[src/rtl/reg_file_param.sv]
`default_nettype none
// +----------------------------------------------------------------------------+
// | Module  : reg_file_param                                                   |
// | Purpose : WIDTH x DEPTH register file, two combinational read ports, one   |
// |           write port, optional zero register, reset-driven clear sweep.    |
// |           Define REGFILE_BYPASS_EN for same-cycle write-to-read bypass.    |
// | Revision: 1.0 - initial release                                            |
// +----------------------------------------------------------------------------+
module reg_file_param #(
    parameter int unsigned WIDTH    = 32,
    parameter int unsigned DEPTH    = 32,
    parameter int unsigned ZERO_REG = 1,
    localparam int unsigned AW      = $clog2(DEPTH)
) (
    input  logic             clk,
    input  logic             rst,
    input  logic             we,
    input  logic [AW-1:0]    wa,
    input  logic [WIDTH-1:0] wd,
    input  logic [AW-1:0]    ra1,
    input  logic [AW-1:0]    ra2,
    output logic [WIDTH-1:0] rd1,
    output logic [WIDTH-1:0] rd2,
    output logic             ready
);

    localparam logic [0:0]    c_st_clear = 1'b0;
    localparam logic [0:0]    c_st_run   = 1'b1;
    localparam logic [AW-1:0] c_last     = AW'(DEPTH - 1);

    logic [0:0]       r_state;
    logic [0:0]       w_state_nxt;
    logic [AW-1:0]    r_ptr;
    logic [AW-1:0]    w_ptr_nxt;
    logic [WIDTH-1:0] r_mem [DEPTH];

    logic             w_mem_we;
    logic [AW-1:0]    w_mem_wa;
    logic [WIDTH-1:0] w_mem_wd;

    function automatic logic in_range(input logic [AW-1:0] a);
        return 32'(a) < DEPTH;
    endfunction

    function automatic logic is_zero_reg(input logic [AW-1:0] a);
        return (ZERO_REG != 0) && (a == '0);
    endfunction

    always_ff @(posedge clk) begin
        if (rst) begin
            r_state <= c_st_clear;
            r_ptr   <= '0;
        end else begin
            r_state <= w_state_nxt;
            r_ptr   <= w_ptr_nxt;
        end
    end

    // The sweep and normal writes share one write port so storage maps onto
    // a simple one-write-per-cycle array.
    always_comb begin
        w_state_nxt = r_state;
        w_ptr_nxt   = r_ptr;
        w_mem_we    = 1'b0;
        w_mem_wa    = wa;
        w_mem_wd    = wd;
        case (r_state)
            c_st_clear: begin
                w_mem_we  = 1'b1;
                w_mem_wa  = r_ptr;
                w_mem_wd  = '0;
                w_ptr_nxt = r_ptr + 1'b1;
                if (r_ptr == c_last) begin
                    w_state_nxt = c_st_run;
                end
            end
            c_st_run: begin
                w_mem_we = we && in_range(wa) && !is_zero_reg(wa);
            end
            default: begin
                w_state_nxt = c_st_clear;
            end
        endcase
    end

    always_ff @(posedge clk) begin
        if (!rst && w_mem_we) begin
            r_mem[w_mem_wa] <= w_mem_wd;
        end
    end

    logic [AW-1:0]    w_ra [2];
    logic [WIDTH-1:0] w_rd [2];

    assign w_ra[0] = ra1;
    assign w_ra[1] = ra2;

    generate
        for (genvar gi = 0; gi < 2; gi++) begin : g_rd
            always_comb begin
                w_rd[gi] = '0;
                if (r_state == c_st_run && in_range(w_ra[gi]) && !is_zero_reg(w_ra[gi])) begin
                    w_rd[gi] = r_mem[w_ra[gi]];
`ifdef REGFILE_BYPASS_EN
                    // In RUN, w_mem_we already excludes out-of-range and zero-register writes.
                    if (w_mem_we && (w_mem_wa == w_ra[gi])) begin
                        w_rd[gi] = wd;
                    end
`else
`endif
                end
            end
        end
    endgenerate

    assign rd1   = w_rd[0];
    assign rd2   = w_rd[1];
    assign ready = (r_state == c_st_run);

endmodule
`default_nettype wire

[config.mk]
export PLATFORM = ihp-sg13g2
export DESIGN_NAME = reg_file_param
export DESIGN_NICKNAME = d
export VERILOG_FILES = /design/src/rtl/reg_file_param.sv
export SDC_FILE = /design/constraint.sdc
export NUM_CORES = 1
export LEC_CHECK = 0
export ABC_AREA = 1
export ABC_CLOCK_PERIOD_IN_PS = 1300
export BUFFER_PORTS_ARGS = -buffer_cell sg13g2_buf_2
export CORE_ASPECT_RATIO = 0.5
export CORE_MARGIN = 25
export CORE_UTILIZATION = 60
export CTS_BUF_LIST = sg13g2_buf_2
export CTS_CLUSTER_SIZE = 5
export DETAILED_ROUTE_END_ITERATION = 8
export PLACE_DENSITY_LB_ADDON = 0.15
export SLEW_MARGIN = 20
export SYNTH_ARGS = -nofsm -noshare
export SYNTH_HDL_FRONTEND = slang
export SYNTH_SLANG_ARGS = --single-unit
export TNS_END_PERCENT = 20
[constraint.sdc]
create_clock -name clk -period 1.3 [get_ports clk]
set_input_delay 0.195 -clock clk [delete_from_list [all_inputs] [get_ports clk]]
set_output_delay 0.195 -clock clk [all_outputs]
set_load 0.02 [all_outputs]
After elaboration in Yosys (flattened, before gate mapping)
Memories as Yosys holds them, arrays and structs flattened.
Cells that the tools add are included.
{"block": "op_classes", "addsub": 1, "eq_ne": 1, "muxes": 9, "bitwise": 1, "n_reduce_logical": 11}
{"operator": "$mux 32", "count": 3}
{"operator": "$logic_not 5->1", "count": 3}
{"operator": "$add 5x1->5 const B", "count": 1}
{"operator": "$eq 5x5->1 const B", "count": 1}
{"operator": "$mux 5", "count": 1}
{"operator": "$logic_and 1x1->1", "count": 4}
{"operator": "$logic_not 1->1", "count": 4}
{"operator": "$mux 1", "count": 4}
{"operator": "$pmux 1 s2", "count": 1}
{"operator": "$not 1->1", "count": 1}
{"block": "word_totals", "register_bits": 6, "ram_bits": 1024, "out_inout_bits": 65, "elab_cells": 26, "n_memories": 1}
{"name": "r_mem", "depth": 32, "width": 32, "read_ports": 2, "rd_clocked_by_memory_dff": 0, "write_ports": 1, "line": "35", "text": "logic [WIDTH-1:0] r_mem [DEPTH];"}

Longest topological paths before layout
Gate-level depths: netlist (run 1).
{"block": "logic_depth", "ltp_word": 7, "mapped_depth": 14}

Least setup slack after synthesis (run 1)
Ideal clock, no wire load.
{"block": "synth_timing", "kind": "register -> register", "startpoint": "register r_state, in the netlist ready", "endpoint": "memory r_mem[20][20]", "t_arrival_ns": 1.194, "t_required_ns": 1.181, "path_slack_ns": -0.013, "path_stages_with_launch": 13, "path_buffers": 5, "period_less_slack_ns": 1.313, "cell_sequence": "dfrbpq_1 buf_16 buf_16 nor2_2 a21oi_2 inv_2 nor2_2 buf_16 nand2_2 buf_8 buf_8 nand2_2 nand2_1"}
{"block": "synth_between", "elab_chain_len": 5, "elab_cells_between_ends": 7}
{"item": "from (decl)", "line": "31", "text": "logic [0:0] r_state;"}
{"item": "from (signal assigned)", "line": "51", "text": "r_state <= c_st_clear;"}
{"item": "from (signal assigned)", "line": "54", "text": "r_state <= w_state_nxt;"}
{"item": "$not 1->1"}
{"item": "$pmux 1 s2", "line": "67", "text": "case (r_state)"}
{"item": "$logic_and 1x1->1", "line": "87", "text": "if (!rst && w_mem_we) begin"}
{"item": "$mux 1", "line": "87"}
{"item": "$mux 1 (implied by the code)", "line": "88", "text": "r_mem[w_mem_wa] <= w_mem_wd;"}
{"item": "to (decl)", "line": "35"}
Parallel ways exist; a longest one is shown, timed or not.

Worst setup path in the final report (run 1)
{"block": "layout_timing", "startpoint": "register r_state, in the netlist ready", "endpoint": "output port rd2[28]"}
{"block": "layout_between", "elab_chain_len": 2}
{"item": "$logic_and 1x1->1", "line": "102", "text": "if (r_state == c_st_run && in_range(w_ra[gi]) && !is_zero_reg(w_ra[gi])) begin"}
{"item": "$mux 32", "line": "102"}
{"item": "to (decl)", "line": "23", "text": "output logic [WIDTH-1:0] rd2,"}
Every way passes these cells.

==> flow_summary.yaml, run 1 <==
worst_setup_path:
  rr_endpoint: "r_mem[11][8]"
  required_ns: 1.11
  crit_arrival_ns: 2.09
  worst-setup-path-type: "reg2out"
  rrSetupSlack_ns: -0.42
  critical_path.top_delay_family: "buffers and inverters"
  critPathLaunchType: "register"
  worst_setup_path_end_kind: "output port"
  crit_chain: "buf_8 -> inv_8 -> buf_16 -> a21oi_2 -> buf_8 -> buf_4 -> buf_16 -> nand2_1 -> nor2b_2 -> buf_2 -> buf_4"
  r2r-start: "ready"
  cp_max_fo: 7
  slowest_stage: "dfrbpq_2"
  worst-r2r-cell-count: 14
  cp_slowest_stage_delay_ns: 0.20
  path_buf_inv: 8
floorplan:
  die_w_um: 701
  nWellTaps: 0
  die_height_um: 376
  start_util_pct: 60.9
  io_pins: 115
  die_area_mm2: 0.263
  core_area_mm2: 0.209
  rows: 85
synthesis:
  syn_avg_cell_area_um2: 12.8
  syn-instance-count: 9927
  synth.area.top_cells: "dfrbpq_1 (40%), nand2_1 (22%), nand3_1 (16%), buf_8 (5.2%), inv_1 (3.3%)"
  ys_warn_count: 1
  netlist_area_mm2: 0.127
  ys_seq_elements: 1030
  ys_seq_area_share_pct: 39.7
  yosys.area.top_type_share_pct: 39.7
  synth_cell_types: 25
  synth.largest_area_cell: "dfrbpq_1"
detailed_routing:
  drt_iter0_drc: 6643
  ant_nets: 0
  wl_metal3_mm: 183
  vias: 75200
  via_per_inst: 5.97
  wl_metal4_mm: 37.3
  drt-total-wl_mm: 384
  dr.pass1.iters: 5
  wl_per_cell_um: 30.5
  wirelength_metal2_mm: 161
  drc: 0
global_route:
  antenna_found_initial: 2
  grtUsageTotal_pct: 18.0
  grt_remaining_overflow: 0
  grt_pass1_vias: 71000
  grt_max_degree: 17
  grt_pass1_wl_mm: 552
pwr:
  power.density_mw_per_mm2: 410
  peakVddDrop_uv: 17700
  leakage_nw: 4240
timing:
  finalSetupViolations: 1089
  grt_setup_unrepaired: "yes"
  relSlewSlack_pct: 78.9
  clock.fmax_mhz: 439
  skew_ns: 0.0565
  drv_fanout: 1
  fin_ws_ns: -0.980
  finalCriticalPeriod_ns: 2.28
  hold_violations: 0
  worst_pin_slew_ns: 0.528
  fin_crit_sh_pct: 175
  setup_tns_ns: -346.02
  slew_violations: 0
cts:
  insertion_delay_ns: 0.90
  htreeDepth: 6
  cts_buffer_depth: 4
  cts_tree: "built"
  cts_buffers: 307
  path_clk_slew_ns: 0.06
  cts_sinks: 1030
  root_buffer: "buf_2"
cells_and_area:
  regArea_mm2: 0.0505
  nFillCells: 9846
  final_common_cell: "nand2_1"
  multi_input_area_mm2: 0.0590
  final_cell_mix: "nand2_1 (3719), nand3_1 (2231), tiehi (1030), dfrbpq_1 (1003), inv_1 (832)"
  area_delta_synth_final_pct: 24.4
  drive_gt1_share_pct: 16.9
  final_cells: 12600
  final_nets: 12500
  fin_util_pct: 75.8
  design_area_mm2: 0.158
place:
  placed_cells: 12100
  io_buffer_count: 114
  gp_congestion: 0.582
  dpl_cell_area_mm2: 0.152
  dp_hpwl_mm: 303
status:
  status: "complete, but fails checks"
  violations: "fanout limit, setup timing"
min_path:
  hold_class: "in2reg"
  hold_depth: 7
  hold_end: "r_mem[21][16]"
  hold_start: "wd[16]"
run:
  max_cap_viol_count: 0
## area by class of cell
type / instances / share of cell area, %
Clock buffer: 340 / 1.95
Multi-Input combinational cell: 7204 / 37.2
Sequential cell: 1030 / 31.9
Inverter: 784 / 2.75
Timing Repair Buffer: 2119 / 21.1
Antenna cell: 6 / 0.0206
Tie cell: 1030 / 4.72
Clock inverter: 88 / 0.308
## worst max path at each step
stage,from,to,cells after the start
2_1_floorplan,ra1[2],rd1[21],14
6_report,ready,rd2[28],11
5_1_grt,ready,rd2[24],11
3_5_place_dp,ra2[1],rd2[19],11
3_3_place_gp,ra2[0],rd2[19],11
4_1_cts,ready,rd2[11],10
## cell families (layout without fill, tap and decap cells)
| family | Yosys count | count (layout) | synth area share (%) |
|---|---|---|---|
| AND/OR/NAND/NOR | 6682 | 6682 | 42.2 |
| buffers and inverters | 1692 | 3331 | 14.4 |
| flip-flops | 1030 | 1030 | 39.7 |
| AO/OA/AOI/OAI | 522 | 522 | 3.74 |
| other | 1 | 1036 | 0.00570 |
## Yosys cell counts, drive strengths merged
master	count
nand2	3971
nand3	2231
dfrbpq	1030
buf	908
inv	784
a21oi	269
o21ai	253
nor2	251
nand2b	125
nor2b	77
nor3	21
nand3b	4
and2	2
tiehi	1
## what timing repair did
item / CTS / global route
setup endpoints to repair: 1089 / 1089
endpoints found under the hold margin: 998 / 60
setup buffers: 32 / 22
pin swaps: 27 / 26
resized for setup: 270 / 78
hold buffers: 45 / 11
## report_power, final
group	internal [mW]	switching [mW]
Sequential	42.7	0.0675
Clock	5.37	9.23
Combinational	3.19	4.44
Total	51.2	13.7
## worst reg2reg max path, stage delays in order (launching register included)
cell,delay (ns)
dfrbpq_2,0.20
buf_8,0.08
inv_8,0.03
buf_1,0.15
nor2_2,0.05
nand3_1,0.05
nand3b_1,0.09
buf_4,0.12
nor3_2,0.16
buf_1,0.12
buf_1,0.12
buf_8,0.12
buf_2,0.14
nand3_1,0.10
nand2_1,0.06
## per-stage QoR
step / hold WS (ns) / power, mW / setup WS (ns)
after detailed placement: 0.277 / 50.7 / -1.20
after CTS: 0.0128 / 64.0 / -1.09
after global placement: 0.274 / 50.5 / -0.979
after floorplan: 0.265 / 47.7 / -0.0116
final: 0.0883 / 65.0 / -0.980
after global routing: 0.0108 / 66.4 / -1.25
## flip-flops by register name (all words and copies together), names as in the netlist
signal,flops
r_mem,1024
ready,1
r_ptr,5
## per-layer routing
layer   track usage (%)  vias to the layer above  part of all wire [%]
Metal1                -                    36300                     -
Metal2             39.2                    34100                    42
Metal3             31.7                     4611                    48
Metal4             1.77                      166                   9.7
Metal5            0.296                        -                  0.73
Power figures use the tool's default switching activity.
==> inputs of run 2 (changes only) <==
CTS_BUF_LIST = sg13g2_buf_4   (was sg13g2_buf_2)
SLEW_MARGIN = 30   (was 20)
==> flow_summary.yaml, run 2 (synthesized netlist as in run 1, its figures left out) <==
status:
  status: "complete, but fails checks"
  violations: "fanout limit, setup timing"
detailed_routing:
  drc: 0
  ant_nets: 0
  vias: 74900
  dr.pass1.iters: 5
  via_per_inst: 6.02
  drt_iter0_drc: 6492
  wl_per_cell_um: 30.8
  drt-total-wl_mm: 383
worst_setup_path:
  cp_max_fo: 4
  slowest_stage: "dfrbpq_2"
  worst_setup_path_end_kind: "output port"
  required_ns: 1.11
  path_buf_inv: 7
  worst-setup-path-type: "reg2out"
  crit_chain: "buf_8 -> inv_8 -> buf_16 -> a21oi_2 -> buf_8 -> buf_16 -> nand2_2 -> nor2b_2 -> buf_8 -> buf_16"
  critPathLaunchType: "register"
  r2r-start: "ready"
  critical_path.top_delay_family: "buffers and inverters"
  crit_arrival_ns: 1.94
  crit_start: "ready"
  cp_slowest_stage_delay_ns: 0.20
place:
  dp_hpwl_mm: 303
  gp_congestion: 0.582
  io_buffer_count: 114
floorplan:
  die_height_um: 376
  core_area_mm2: 0.209
  rows: 85
  io_pins: 115
  start_util_pct: 60.9
  die_area_mm2: 0.263
  die_w_um: 701
  nWellTaps: 0
cts:
  insertion_delay_ns: 0.73
  htreeDepth: 5
  cts_buffers: 256
  cts_tree: "built"
  cts_sinks: 1030
  path_clk_slew_ns: 0.05
  cts_buffer_depth: 4
  root_buffer: "buf_4"
global_route:
  grt_max_degree: 17
  grtUsageTotal_pct: 18.0
  grt_pass1_wl_mm: 551
  grt_remaining_overflow: 0
  grt_pass1_vias: 70600
  antenna_found_initial: 1
pwr:
  swShare_pct: 20.0
  switching_power_mw: 13.4
  cellInternalPower_mw: 53.8
  power.density_mw_per_mm2: 423
  p_comb_share_pct: 11.4
  fin_total_pwr_mw: 67.2
  clkPwrFrac_pct: 24.7
  leakage_nw: 4250
  peakVddDrop_uv: 19000
  pwr-share-seq_pct: 63.9
timing:
  grt_setup_unrepaired: "yes"
  drv_fanout: 1
  fin_ws_ns: -0.836
  worst_pin_slew_ns: 0.348
  finalCriticalPeriod_ns: 2.14
  fin_crit_sh_pct: 164
  clock.fmax_mhz: 468
  skew_ns: 0.0300
  hold_violations: 0
  relSlewSlack_pct: 86.1
  finalSetupViolations: 1089
  slew_violations: 0
cells_and_area:
  drive_gt1_share_pct: 16.8
  fin_util_pct: 76.1
  final_common_cell: "nand2_1"
  diodes: 0
  final_cell_mix: "nand2_1 (3711), nand3_1 (2231), tiehi (1030), dfrbpq_1 (1008), inv_1 (751)"
  largest_register: "r_mem"
  area_delta_synth_final_pct: 25.0
  largest_reg_flops: 1024
  final_nets: 12500
run:
  max_cap_viol_count: 0
min_path:
  hold_start: "wa[3]"
  hold_class: "in2reg"
[run 2: worst reg2reg max path: stages, from the launching register on]
cell and delay [ns]:
dfrbpq_2 0.20, buf_8 0.08, inv_8 0.03, buf_2 0.12, nor2_2 0.04, nand3_1 0.05, nand3_1 0.13, buf_8 0.13
nor3_2 0.18, buf_8 0.15, nand2_2 0.12, buf_4 0.14, buf_4 0.11, nand2_1 0.05, nand2_1 0.05
[run 2: layer usage]
layer | track usage, % | routed length, um
Metal5 | 0.256 | 2610
Metal3 | 31.6 | 182000
Metal4 | 1.76 | 35800
Metal2 | 39.1 | 163000
[run 2: metrics by stage]
| step | cell area, um2 | TNS [ns] | hold WS, ns | setup slack [ns] | std cells |
|---|---|---|---|---|---|
| final | 159000 | -333.42 | 0.107 | -0.836 | 12400 |
| after global routing | 159000 | -450.08 | 0.0159 | -1.04 | 12400 |
| after CTS | 158000 | -377.70 | 0.00839 | -0.925 | 12400 |
| after detailed placement | 152000 | -233.10 | 0.277 | -1.20 | 12100 |
| after global placement | 151000 | -200.21 | 0.274 | -0.979 | 12100 |
| after floorplan | 135000 | -0.129 | 0.265 | -0.0116 | 11000 |
[run 2: layout make-up]
class                      instances  area, um2
tie                             1030       7480
timing repair buffer            2112      33800
fill                            9680      49900
clock inverter                     9       54.4
sequential                      1030      50500
clock buffer                     271       3930
inverter                         784       4360
multi-input combinational       7204      59000
[run 2: final timing paths]
check	end	slack [ns]	cells after the start
setup / recovery	rd2[11]	-0.84	10
setup reg to reg	r_mem[20][10]	-0.40	14
hold / removal	r_mem[22][12]	0.11	10
hold reg to reg	r_mem[31][0]	0.29	2
[run 2: power by group through the flow]
stage               registers (mW)  logic, mW  clock network (mW)
floorplan                     43.5       4.19                   0
global placement              43.6       6.99                   0
detailed placement            43.6       7.10                   0
CTS                           43.0       7.26                16.1
global route                  43.0       8.10                17.6
finish                        43.0       7.65                16.6
[run 2: timing repair]
action | in CTS | in global routing
endpoints found under the hold margin | 687 | 3
pin swaps | 32 | 36
gates resized for setup | 274 | 150
setup buffers | 32 | 33
hold buffers | 34 | 2
endpoints found under the setup margin | 1089 | 1089
